### src/rtl/uart_transmitter.sv
// uart_transmitter
//
// Serial transmit stage of the UART channel. A byte written with a one-cycle
// Tx_WR strobe is sent on TxD as an 11-bit frame:
//   start (0), 8 data bits LSB first, even parity, stop (1).
// Each bit lasts TICKS_PER_BIT sample ticks. A 14-bit baud down-counter
// produces the ticks, using the same rate codes as uart_receiver.
//
// Ports
//   clk          system clock (50 MHz)
//   reset        asynchronous, active-high
//   baud_select  rate code, latched at frame start:
//                000=300 001=1200 010=4800 011=9600
//                100=19200 101=38400 110=57600 111=115200
//   Tx_EN        transmitter enable; low forces idle and aborts any frame
//   Tx_WR        one-cycle write strobe for Tx_DATA
//   Tx_DATA      byte to send
//   TxD          serial line, idles high (registered)
//   Tx_BUSY      high when a write would be refused (registered)
//
// Optional feature: define UART_TX_HOLD_EN to add a one-entry holding
// register. With it, Tx_BUSY means "holding register full". A byte written
// during a frame is sent back-to-back with no idle gap.

module uart_transmitter #(
  parameter int TICKS_PER_BIT = 16
) (
  input  logic       clk,
  input  logic       reset,
  input  logic [2:0] baud_select,
  input  logic       Tx_EN,
  input  logic       Tx_WR,
  input  logic [7:0] Tx_DATA,
  output logic       TxD,
  output logic       Tx_BUSY
);

  localparam int DATA_W = 8;
  localparam int TICK_W = (TICKS_PER_BIT > 1) ? $clog2(TICKS_PER_BIT) : 1;
  localparam logic [TICK_W-1:0] TICK_LAST = TICK_W'(TICKS_PER_BIT - 1);

  typedef enum logic [2:0] {
    S_IDLE,
    S_START,
    S_DATA,
    S_PARITY,
    S_STOP
  } state_t;

  // Baud-counter reload per rate code. The counter runs reload-1 down to 0,
  // so one sample tick occurs every 'reload' clocks.
  function automatic logic [13:0] baud_reload(input logic [2:0] code);
    logic [13:0] rl;
    case (code)
      3'b000:  rl = 14'd10417;
      3'b001:  rl = 14'd2604;
      3'b010:  rl = 14'd651;
      3'b011:  rl = 14'd326;
      3'b100:  rl = 14'd163;
      3'b101:  rl = 14'd81;
      3'b110:  rl = 14'd54;
      default: rl = 14'd27;
    endcase
    return rl;
  endfunction

  function automatic logic even_parity(input logic [DATA_W-1:0] d);
    return ^d;
  endfunction

  // Registered state
  state_t              r_state;
  logic [13:0]         r_baud_cnt;
  logic [TICK_W-1:0]   r_tick_cnt;
  logic [2:0]          r_bit_idx;
  logic [2:0]          r_baud;
  logic [DATA_W-1:0]   r_shift;
  logic                r_parity;
  logic                r_txd;
  logic                r_busy;
`ifdef UART_TX_HOLD_EN
  logic [DATA_W-1:0]   r_hold;
  logic                r_hold_full;
`endif

  // Next-state values
  state_t              w_state_nxt;
  logic [13:0]         w_baud_cnt_nxt;
  logic [TICK_W-1:0]   w_tick_cnt_nxt;
  logic [2:0]          w_bit_idx_nxt;
  logic [2:0]          w_baud_nxt;
  logic [DATA_W-1:0]   w_shift_nxt;
  logic                w_parity_nxt;
  logic                w_txd_nxt;
  logic                w_busy_nxt;
  logic                w_wr_ok;
  logic                w_bit_end;
  logic                w_start;
  logic [DATA_W-1:0]   w_start_data;
`ifdef UART_TX_HOLD_EN
  logic [DATA_W-1:0]   w_hold_nxt;
  logic                w_hold_full_nxt;
`endif

  assign w_wr_ok = Tx_WR & Tx_EN & ~r_busy;

  always_comb begin
    w_state_nxt    = r_state;
    w_baud_cnt_nxt = r_baud_cnt;
    w_tick_cnt_nxt = r_tick_cnt;
    w_bit_idx_nxt  = r_bit_idx;
    w_baud_nxt     = r_baud;
    w_shift_nxt    = r_shift;
    w_parity_nxt   = r_parity;
    w_bit_end      = 1'b0;
    w_start        = 1'b0;
    w_start_data   = Tx_DATA;
`ifdef UART_TX_HOLD_EN
    w_hold_nxt      = r_hold;
    w_hold_full_nxt = r_hold_full;
`endif

    if (!Tx_EN) begin
      // Disable aborts everything: idle line, pending byte dropped, and the
      // baud counter parked at its reload value.
      w_state_nxt    = S_IDLE;
      w_baud_cnt_nxt = baud_reload(r_baud) - 14'd1;
      w_tick_cnt_nxt = '0;
      w_bit_idx_nxt  = '0;
`ifdef UART_TX_HOLD_EN
      w_hold_full_nxt = 1'b0;
`endif
    end else begin
      if (r_state != S_IDLE) begin
        if (r_baud_cnt == 14'd0) begin
          w_baud_cnt_nxt = baud_reload(r_baud) - 14'd1;
          w_bit_end      = (r_tick_cnt == TICK_LAST);
          w_tick_cnt_nxt = w_bit_end ? '0 : r_tick_cnt + TICK_W'(1);
        end else begin
          w_baud_cnt_nxt = r_baud_cnt - 14'd1;
        end
      end

      if (w_bit_end) begin
        case (r_state)
          S_START: begin
            w_state_nxt   = S_DATA;
            w_bit_idx_nxt = '0;
          end
          S_DATA: begin
            w_shift_nxt = r_shift >> 1;
            if (r_bit_idx == 3'd7) begin
              w_state_nxt = S_PARITY;
            end else begin
              w_bit_idx_nxt = r_bit_idx + 3'd1;
            end
          end
          S_PARITY: w_state_nxt = S_STOP;
          S_STOP:   w_state_nxt = S_IDLE;
          default:  w_state_nxt = S_IDLE;
        endcase
      end

`ifdef UART_TX_HOLD_EN
      // A held byte takes over at the end of STOP. A write that arrives
      // exactly then, with nothing held, starts directly. Otherwise a write
      // during a frame is parked in the holding register.
      if (w_bit_end && (r_state == S_STOP) && r_hold_full) begin
        w_start         = 1'b1;
        w_start_data    = r_hold;
        w_hold_full_nxt = 1'b0;
      end else if (w_wr_ok) begin
        if ((r_state == S_IDLE) || (w_bit_end && (r_state == S_STOP))) begin
          w_start = 1'b1;
        end else begin
          w_hold_nxt      = Tx_DATA;
          w_hold_full_nxt = 1'b1;
        end
      end
`else
      // Tx_BUSY mirrors "not idle", so an accepted write always starts here.
      if (w_wr_ok) begin
        w_start = 1'b1;
      end
`endif

      if (w_start) begin
        // Restart the baud counter so the start bit is full length.
        w_state_nxt    = S_START;
        w_shift_nxt    = w_start_data;
        w_parity_nxt   = even_parity(w_start_data);
        w_baud_nxt     = baud_select;
        w_baud_cnt_nxt = baud_reload(baud_select) - 14'd1;
        w_tick_cnt_nxt = '0;
        w_bit_idx_nxt  = '0;
      end
    end

`ifdef UART_TX_HOLD_EN
    w_busy_nxt = w_hold_full_nxt;
`else
    w_busy_nxt = (w_state_nxt != S_IDLE);
`endif

    // TxD is computed from the next state, so the line changes on the same
    // edge as the FSM without a combinational path to the pin.
    case (w_state_nxt)
      S_START:  w_txd_nxt = 1'b0;
      S_DATA:   w_txd_nxt = w_shift_nxt[0];
      S_PARITY: w_txd_nxt = w_parity_nxt;
      default:  w_txd_nxt = 1'b1;
    endcase
  end

  // Control registers
  always_ff @(posedge clk or posedge reset) begin
    if (reset) begin
      r_state     <= S_IDLE;
      r_baud_cnt  <= '0;
      r_tick_cnt  <= '0;
      r_bit_idx   <= '0;
      r_baud      <= '0;
      r_txd       <= 1'b1;
      r_busy      <= 1'b0;
`ifdef UART_TX_HOLD_EN
      r_hold_full <= 1'b0;
`endif
    end else begin
      r_state     <= w_state_nxt;
      r_baud_cnt  <= w_baud_cnt_nxt;
      r_tick_cnt  <= w_tick_cnt_nxt;
      r_bit_idx   <= w_bit_idx_nxt;
      r_baud      <= w_baud_nxt;
      r_txd       <= w_txd_nxt;
      r_busy      <= w_busy_nxt;
`ifdef UART_TX_HOLD_EN
      r_hold_full <= w_hold_full_nxt;
`endif
    end
  end

  // Data registers; these are only observed while the FSM or the hold flag
  // says they are valid.
  always_ff @(posedge clk) begin
    r_shift  <= w_shift_nxt;
    r_parity <= w_parity_nxt;
`ifdef UART_TX_HOLD_EN
    r_hold   <= w_hold_nxt;
`endif
  end

  assign TxD     = r_txd;
  assign Tx_BUSY = r_busy;

endmodule

### config.mk
export PLATFORM = ihp-sg13g2
export DESIGN_NAME = uart_transmitter
export DESIGN_NICKNAME = d
export VERILOG_FILES = /design/src/rtl/uart_transmitter.sv
export SDC_FILE = /design/constraint.sdc
export NUM_CORES = 1
export LEC_CHECK = 0
export ABC_AREA = 1
export BUFFER_PORTS_ARGS = -buffer_cell sg13g2_buf_4
export CORE_ASPECT_RATIO = 0.8
export CORE_MARGIN = 25
export CORE_UTILIZATION = 23
export DETAILED_ROUTE_END_ITERATION = 7
export SLEW_MARGIN = 30
export SYNTH_ARGS = -nofsm -noshare
export SYNTH_HDL_FRONTEND = slang
export SYNTH_SLANG_ARGS = --single-unit
### constraint.sdc
create_clock -name clk -period 1.8 [get_ports clk]
set_clock_uncertainty 0.1 [all_clocks]
set_input_delay 0.36 -clock clk [delete_from_list [all_inputs] [get_ports clk]]
set_output_delay 0.36 -clock clk [all_outputs]
set_load 0.01 [all_outputs]
==> results of run 1 <==
per-layer routing:
| layer | up-vias | part of all wire, % | global-route usage, % |
|---|---|---|---|
| Metal1 | 1195 | - | - |
| Metal2 | 1017 | 47 | 7.74 |
| Metal3 | 37 | 51 | 6.15 |
| Metal4 | 2 | 1.9 | 0 |
| Metal5 | - | 0.24 | 0 |
kinds of logic (layout without fill, tap and decap cells):
group	count (synthesis)	count (layout)	synth area share (%)
simple gates	146	146	28.8
compound gates	73	73	16.3
flops	38	38	43.0
other cells	1	9	0.168
buf+inv	65	105	9.01
xor+xnor	8	8	2.68
worst register-to-register path, stage by stage (launching register included):
cell      delay [ns]
dfrbpq_1        0.22
nor2_2          0.10
nand2_2         0.08
nor2_2          0.09
nand3_1         0.18
nor2b_2         0.17
a21oi_1         0.19
nor2b_1         0.14
o21ai_1         0.08
o21ai_1         0.08
o21ai_1         0.07
layout make-up:
| cell class | count | area (um^2) |
|---|---|---|
| Multi-Input combinational cell | 227 | 2070 |
| Fill cell | 1300 | 13500 |
| Tie cell | 9 | 65.3 |
| Clock inverter | 2 | 10.9 |
| Clock buffer | 9 | 212 |
| Inverter | 59 | 330 |
| Sequential cell | 38 | 1860 |
| Timing Repair Buffer | 35 | 372 |
sequential cells by signal (all words and copies together) (netlist names):
register,cells
TxD,1
Tx_BUSY,1
r_baud,3
r_baud_cnt,14
r_bit_idx,3
r_parity,1
r_shift,8
r_state,3
r_tick_cnt,4
cells in the mapped netlist, types with 3 or more instances:
| cell type | number | area [um^2] |
|---|---|---|
| nand3_1 | 31 | 281 |
| xnor2_1 | 6 | 87.1 |
| inv_1 | 56 | 305 |
| a22oi_1 | 11 | 119 |
| nor3_1 | 8 | 72.6 |
| nor2b_1 | 4 | 36.3 |
| a21oi_1 | 21 | 191 |
| nor2b_2 | 3 | 38.1 |
| nand2b_1 | 5 | 45.4 |
| a21o_1 | 5 | 63.5 |
| o21ai_1 | 35 | 318 |
| nand2_2 | 7 | 76.2 |
| nor2_2 | 5 | 54.4 |
| nand2_1 | 44 | 319 |
| dfrbpq_1 | 38 | 1860 |
| nor2_1 | 31 | 225 |
| buf_1 | 3 | 21.8 |
through the flow:
stage	util (%)	power [uW]	setup slack (ns)	hold slack (ns)
final	26.7	2360	0.177	0.193
after global routing	26.7	2470	0.0128	0.204
after CTS	26.7	2370	0.152	0.197
after detailed placement	25.5	1760	0.0309	0.188
after global placement	25.5	1750	0.0546	0.186
after floorplan	-	1640	0.245	0.167
report_power, final:
part / total (uW) / internal, uW / switching, uW
clock network: 605 / 370 / 234
logic: 388 / 154 / 234
registers: 1370 / 1310 / 63.7
final timing paths:
check                      depth (start not counted)                        end  slack [ns]                       from
max                                               10  r_baud_cnt[5]$_DFFE_PP0P_        0.18  r_baud_cnt[0]$_DFFE_PP0P_
min in group asynchronous                          2  r_baud_cnt[9]$_DFFE_PP0P_        0.45                      reset
min                                                2       r_shift[7]$_DFFE_PP_        0.19       r_shift[7]$_DFFE_PP_
max in group asynchronous                          3  r_baud_cnt[6]$_DFFE_PP0P_        0.83                      reset
min reg2reg                                        2       r_shift[7]$_DFFE_PP_        0.19       r_shift[7]$_DFFE_PP_
max reg2reg                                       10  r_baud_cnt[5]$_DFFE_PP0P_        0.18  r_baud_cnt[0]$_DFFE_PP0P_
==> results.sh, run 1 <==
export IMPL_status="finished, final reports clean"
export IMPL_synth_ff_latch_count=38
export IMPL_wl_metal2_um=4100
export IMPL_grt_pass1_vias=2361
export IMPL_crit_buf_inv=0
export IMPL_max_freq_mhz=616
export IMPL_worstSetupPathType="flop to flop"
export IMPL_synth_area_um2=4330
export IMPL_layout_commonest_cell="inv_1"
export IMPL_drv_cap=0
export IMPL_place_area_um2=4700
export IMPL_crit_family="simple AND/OR/NAND/NOR gates"
export IMPL_wl_metal3_um=4380
export IMPL_synth_flop_cell="dfrbpq_1"
export IMPL_drive_above_1_share_pct=12.1
export IMPL_cts_tree="done"
export IMPL_antenna_found_initial=0
export IMPL_cp_max_fo=5
export IMPL_rows=32
export IMPL_setup_viol=0
export IMPL_synth_cell_types=29
export IMPL_ir_drop_mv=4.44
export IMPL_cpMostUsedCell="o21ai_1"
export IMPL_drt_pass1_iter_count=4
export IMPL_syn_avg_cell_area_um2=13.1
export IMPL_vias=2251
export IMPL_wl_per_cell_um=22.9
export IMPL_final_cells=379
export IMPL_worstPathArrival_ns=1.58
export IMPL_synthCells=331
export IMPL_rsz0062_at_grt="no"
export IMPL_layout_common_cells="inv_1 (58), nand2_1 (44), dfrbpq_1 (38)"
export IMPL_required_ns=1.75
export IMPL_yosysWarnings=1
export IMPL_cts_hold_buf=0
export IMPL_ant_nets=0
export IMPL_path_cells="nor2_2 > nand2_2 > nor2_2 > nand3_1 > nor2b_2 > a21oi_1 > nor2b_1 > o21ai_1 > o21ai_1 > o21ai_1"
export IMPL_place_inst=368
export IMPL_fp_coreArea_um2=18500
export IMPL_cts_resized=0
export IMPL_grt_pass1_wl_um=13900
export IMPL_cts_setup_buffers=0
export IMPL_gr_total_overflow=0
export IMPL_viasPerCell=5.94
export IMPL_syn2layout_area_growth_pct=13.7
export IMPL_dieHeight_um=173
export IMPL_cts_buffers=9
export IMPL_dp_hpwl_um=6920
export IMPL_clockBufferDepth=2
export IMPL_drv_fanout=0
export IMPL_track_usage_pct=3.43
export IMPL_clk_latency_ns=0.17
export IMPL_path_clk_slew_ns=0.03
export IMPL_drv_slew=0
export IMPL_min_path_type="flop to flop"
export IMPL_setup_worst_path_start_class="flop"
export IMPL_tightest_slew_ns=0.251
export IMPL_critPathCaptureType="flop"
export IMPL_ioPinCount=17
export IMPL_finalInstanceArea_um2=4920
export IMPL_htreeDepth=3
export IMPL_portBuffers=16
export IMPL_period_minus_slack_ns=1.62
export IMPL_fin_setup_tns_ns=0
export IMPL_root_buffer="buf_8"
export IMPL_max_slew_margin_rel_pct=90.0
export IMPL_well_tap_count=0
export IMPL_cp_slowest_stage_delay_ns=0.22
export IMPL_route_detailed_drc=0
export IMPL_drtIter0Drc=194
export IMPL_start_util_pct=23.4
export IMPL_clock_sinks=38
export IMPL_wl_metal4_um=168
export IMPL_die_area_um2=35100
export IMPL_die_x_um=203
export IMPL_p_leak_uw=0.860
export IMPL_layout_nets=394
export IMPL_wirelength_um=8670
export IMPL_n_antenna_cell=0
export IMPL_finalHoldViolCount=0
export IMPL_power_density_nw_per_um2=480
export IMPL_grt_max_degree=9
export IMPL_slowest_stage="dfrbpq_1"
export IMPL_yosysSeqAreaShare_pct=43.0
export IMPL_fin_crit_sh_pct=90.2
export IMPL_gp_congestion=0.486
(Power assumes the default switching activity.)
==> run 2, diff against run 1 <==
Settings changed: PLACE_DENSITY set to 0.51, SETUP_SLACK_MARGIN set to 0.05.
Clock period 1.8 ns to 1.39 ns, I/O delays scaled along.
==> results.sh, run 2 (synthesized netlist as in run 1, its figures left out) <==
export IMPL_viasPerCell=5.44
export IMPL_drive_above_1_share_pct=21.0
export IMPL_ioPinCount=17
export IMPL_clockBufferDepth=2
export IMPL_crit_start="r_baud_cnt[3]$_DFFE_PP0P_"
export IMPL_layout_nets=453
export IMPL_route_detailed_drc=0
export IMPL_finalHoldViolCount=0
export IMPL_wl_metal4_um=182
export IMPL_drt_pass1_iter_count=4
export IMPL_path_clk_slew_ns=0.03
export IMPL_min_from="Tx_DATA[7]"
export IMPL_gp_congestion=0.488
export IMPL_required_ns=1.34
export IMPL_grt_pass1_vias=2553
export IMPL_worstSetupPathType="flop to flop"
export IMPL_setup_worst_path_start_class="flop"
export IMPL_start_util_pct=23.4
export IMPL_drv_fanout=0
export IMPL_drv_cap=0
export IMPL_cp_max_fo=4
export IMPL_well_tap_count=0
export IMPL_dp_hpwl_um=7360
export IMPL_wl_metal3_um=4630
export IMPL_period_minus_slack_ns=1.39
export IMPL_p_leak_uw=0.826
export IMPL_cts_tree="done"
export IMPL_grt_pass1_wl_um=15100
export IMPL_portBuffers=16
export IMPL_cts_hold_buf=0
export IMPL_antenna_found_initial=0
export IMPL_drv_slew=0
export IMPL_rsz0062_at_grt="yes"
export IMPL_dieHeight_um=173
export IMPL_n_antenna_cell=0
export IMPL_wl_per_cell_um=20.9
export IMPL_power_density_nw_per_um2=579
export IMPL_root_buffer="buf_8"
export IMPL_layout_common_cells="buf_1 (70), inv_1 (53), nand2_1 (37)"
export IMPL_fin_setup_tns_ns=-0.00374
export IMPL_clk_latency_ns=0.17
export IMPL_holdWs_ns=0.182
export IMPL_layout_commonest_cell="buf_1"
export IMPL_top_regs="r_baud_cnt: 14 flops, r_shift: 8 flops, r_tick_cnt: 4 flops"
export IMPL_grt_max_degree=9
export IMPL_rr_startpoint="r_baud_cnt[3]$_DFFE_PP0P_"
export IMPL_rows=32
export IMPL_die_x_um=203
export IMPL_setup_viol=1
export IMPL_tightest_slew_ns=0.232
export IMPL_max_slew_margin_rel_pct=90.7
export IMPL_syn2layout_area_growth_pct=29.2
export IMPL_max_freq_mhz=717
export IMPL_die_area_um2=35100
export IMPL_wirelength_um=9270
export IMPL_gr_total_overflow=0
export IMPL_fin_crit_sh_pct=100
export IMPL_worstPathArrival_ns=1.35
export IMPL_violations="setup timing"
export IMPL_largest_register_ffs=14
export IMPL_htreeDepth=3
export IMPL_track_usage_pct=3.77
export IMPL_vias=2411
export IMPL_min_path_type="input pin to flop"
export IMPL_setup_slack_ns=-0.00374
export IMPL_fp_coreArea_um2=18500
export IMPL_top_register="r_baud_cnt"
export IMPL_cts_buffers=9
export IMPL_clock_sinks=38
export IMPL_ir_drop_mv=4.52
export IMPL_wl_metal2_um=4460
export IMPL_critPathCaptureType="flop"
export IMPL_ant_nets=0
export IMPL_drtIter0Drc=152
export IMPL_status="finished with violations"
run 2: path summary, 6_finish.rpt:
path	endpoint	cells after the start	slack (ns)
worst max-delay path	r_shift[5]$_DFFE_PP_	13	-0.004
max in group asynchronous	r_state[1]$_DFF_PP0_	3	0.51
worst min register to register	r_baud_cnt[10]$_DFFE_PP0P_	2	0.19
min in group asynchronous	r_baud_cnt[6]$_DFFE_PP0P_	2	0.39
worst min-delay path	r_shift[7]$_DFFE_PP_	3	0.18
worst max register to register	r_shift[5]$_DFFE_PP_	13	-0.004
run 2: timing repair:
action                                  in CTS  in global routing
setup buffers                                6                  3
endpoints found under the setup margin      26                 33
resized for setup                           19                 14
pin swaps                                   10                 14
run 2: worst max-delay path, stage by stage, from the launching register on:
cell      delay [ns]
dfrbpq_1        0.19
nor2_2          0.07
nand2_2         0.06
nor2_2          0.07
nand3_1         0.08
buf_4           0.10
nor3_2          0.15
buf_1           0.11
nand2_2         0.06
nor2_2          0.07
nor2_2          0.05
buf_2           0.10
nand2_2         0.03
nand3_1         0.05
run 2: where the power goes:
part	switching (uW)	total (uW)	internal, uW
Clock	317	838	520
Combinational	359	639	280
Sequential	67.0	1760	1690
Total	744	3240	2490
run 2: cell type report:
class / count / area [um^2]
fillers: 1273 / 12900
multi-input cells: 227 / 2190
flip-flops and latches: 38 / 1870
repair buffers: 94 / 871
inverters: 59 / 343
clock buffers: 14 / 249
tie cells: 9 / 65.3
clock inverters: 2 / 10.9
run 2: metrics by stage:
step                      utilization [%]  std cells  worst slack [ns]  cell area, um^2  power, uW
final                                30.3        443          -0.00374             5590       3240
after global placement               27.9        419           -0.0723             5150       2370
after floorplan                         -        339           -0.0250             4460       2140
after detailed placement             27.9        419           -0.0868             5150       2370
after global routing                 30.3        443            -0.135             5590       3400
after CTS                            29.9        441           -0.0224             5520       3240
run 2: per-layer routing:
layer / track usage (%) / part of all wire, %
Metal3: 6.69 / 50
Metal5: 0 / 0
Metal2: 8.61 / 48
Metal4: 0.0130 / 2.0
==> run 3, diff against run 2 <==
Settings changed: PLACE_DENSITY 0.51 to 0.39.
==> results.sh, run 3 (synthesized netlist as in run 1, its figures left out) <==
export IMPL_status="finished with violations"
export IMPL_violations="setup timing"
export IMPL_fin_crit_sh_pct=102
export IMPL_gr_total_overflow=0
export IMPL_post_place_ws_ns=-0.141
export IMPL_top_register="r_baud_cnt"
export IMPL_grt_pass1_wl_um=15800
export IMPL_cts_buffers=9
export IMPL_layout_common_cells="buf_1 (80), inv_1 (53), nand2_1 (36)"
export IMPL_ir_drop_mv=6.75
export IMPL_path_clk_slew_ns=0.03
export IMPL_fillCellCount=1294
export IMPL_drt_pass1_iter_count=4
export IMPL_track_usage_pct=4.01
export IMPL_gp_congestion=0.468
export IMPL_rsz0062_at_grt="yes"
export IMPL_min_path_type="input pin to flop"
export IMPL_ioPinCount=17
export IMPL_start_util_pct=23.4
export IMPL_fp_coreArea_um2=18500
export IMPL_setup_worst_path_start_class="flop"
export IMPL_drv_cap=0
export IMPL_layout_commonest_cell="buf_1"
export IMPL_cp_max_fo=5
export IMPL_fin_setup_tns_ns=-0.0720
export IMPL_wl_per_cell_um=21.9
export IMPL_root_buffer="buf_8"
export IMPL_drtIter0Drc=113
export IMPL_tightest_slew_ns=0.238
export IMPL_dp_hpwl_um=7940
export IMPL_max_freq_mhz=704
export IMPL_wirelength_um=9980
export IMPL_power_density_nw_per_um2=569
export IMPL_period_minus_slack_ns=1.42
export IMPL_antenna_found_initial=0
export IMPL_cts_hold_buf=0
export IMPL_slowest_stage="dfrbpq_2"
export IMPL_finalInstanceArea_um2=5780
export IMPL_total_power_uw=3290
export IMPL_viasPerCell=5.38
export IMPL_n_antenna_cell=0
export IMPL_die_area_um2=35100
export IMPL_cp_slowest_stage_delay_ns=0.18
export IMPL_rows=32
export IMPL_place_area_um2=5200
export IMPL_route_detailed_drc=0
export IMPL_grt_max_degree=9
export IMPL_cpMostUsedCell="nor2_2"
export IMPL_p_leak_uw=0.812
export IMPL_well_tap_count=0
export IMPL_die_x_um=203
export IMPL_syn2layout_area_growth_pct=33.5
export IMPL_max_slew_margin_rel_pct=90.5
export IMPL_drv_slew=0
export IMPL_drive_above_1_share_pct=23.7
export IMPL_largest_register_ffs=14
export IMPL_cts_tree="done"
export IMPL_setup_viol=5
export IMPL_path_cells="nor2_2 > nand2_2 > nor2_2 > nand3_1 > buf_4 > nor2b_2 > buf_1 > nor2_2 > inv_2 > nand2_2 > nor3_2 > nand2_1 > a22oi_1"
export IMPL_drv_fanout=0
export IMPL_setup_slack_ns=-0.0298
export IMPL_layout_nets=466
export IMPL_dieHeight_um=173
export IMPL_clk_latency_ns=0.17
export IMPL_critPathCaptureType="flop"
export IMPL_htreeDepth=3
export IMPL_vias=2451
export IMPL_worstSetupPathType="flop to flop"
export IMPL_finalHoldViolCount=0
export IMPL_portBuffers=16
export IMPL_grt_pass1_vias=2638
export IMPL_clockBufferDepth=2
export IMPL_required_ns=1.33
export IMPL_ant_nets=0
export IMPL_worstPathArrival_ns=1.36
export IMPL_top_regs="r_baud_cnt: 14 flops, r_shift: 8 flops, r_tick_cnt: 4 flops"
export IMPL_clock_sinks=38
==> run 3: layer usage <==
layer | up-vias | GRT usage [%] | wire (um)
Metal5 | - | 0 | 0
Metal4 | 0 | 0 | 54
Metal3 | 18 | 7.41 | 5150
Metal2 | 1088 | 8.76 | 4770
Metal1 | 1345 | - | -
==> run 3: worst paths after layout <==
path / startpoint / end / slack, ns / cells past startpoint
min in group asynchronous: reset / r_tick_cnt[1]$_DFFE_PP0P_ / 0.32 / 2
worst max register to register: r_baud_cnt[0]$_DFFE_PP0P_ / r_tick_cnt[3]$_DFFE_PP0P_ / -0.03 / 13
worst min-delay path: Tx_DATA[7] / r_shift[7]$_DFFE_PP_ / 0.18 / 3
worst min register to register: r_shift[7]$_DFFE_PP_ / r_shift[7]$_DFFE_PP_ / 0.19 / 2
max in group asynchronous: reset / r_baud_cnt[10]$_DFFE_PP0P_ / 0.56 / 3
worst max-delay path: r_baud_cnt[0]$_DFFE_PP0P_ / r_tick_cnt[3]$_DFFE_PP0P_ / -0.03 / 13
==> run 3: critical path, delay by kind of cell, from the launching register on <==
family | cells | cell delay [ns]
simple gates | 9 | 0.70
compound gates | 1 | 0.08
flops | 1 | 0.18
buf+inv | 3 | 0.24
==> run 3: metrics by stage <==
stage / util, % / cells / hold slack [ns]
floorplan: - / 339 / 0.163
global placement: 28.2 / 426 / 0.184
detailed placement: 28.2 / 426 / 0.183
CTS: 30.5 / 452 / 0.169
global route: 31.3 / 456 / 0.160
finish: 31.3 / 456 / 0.184
==> run 3: final cells by class <==
type | count | area [um^2] | area share (%)
Clock buffer | 14 | 249 | 4.30
Tie cell | 9 | 65.3 | 1.13
Clock inverter | 2 | 10.9 | 0.188
Inverter | 59 | 354 | 6.12
Sequential cell | 38 | 1870 | 32.4
Timing Repair Buffer | 107 | 996 | 17.2
Multi-Input combinational cell | 227 | 2240 | 38.7
==> run 3: report_power, final <==
part / total, uW / internal (uW) / switching (uW)
logic: 675 / 295 / 381
registers: 1760 / 1700 / 64.5
clock network: 852 / 520 / 331
total: 3290 / 2510 / 776
==> run 3: what timing repair did <==
| action | in CTS | in global routing |
|---|---|---|
| setup buffers | 12 | 7 |
| setup endpoints to repair | 32 | 33 |
| pin swaps | 12 | 14 |
| gates resized for setup | 27 | 27 |
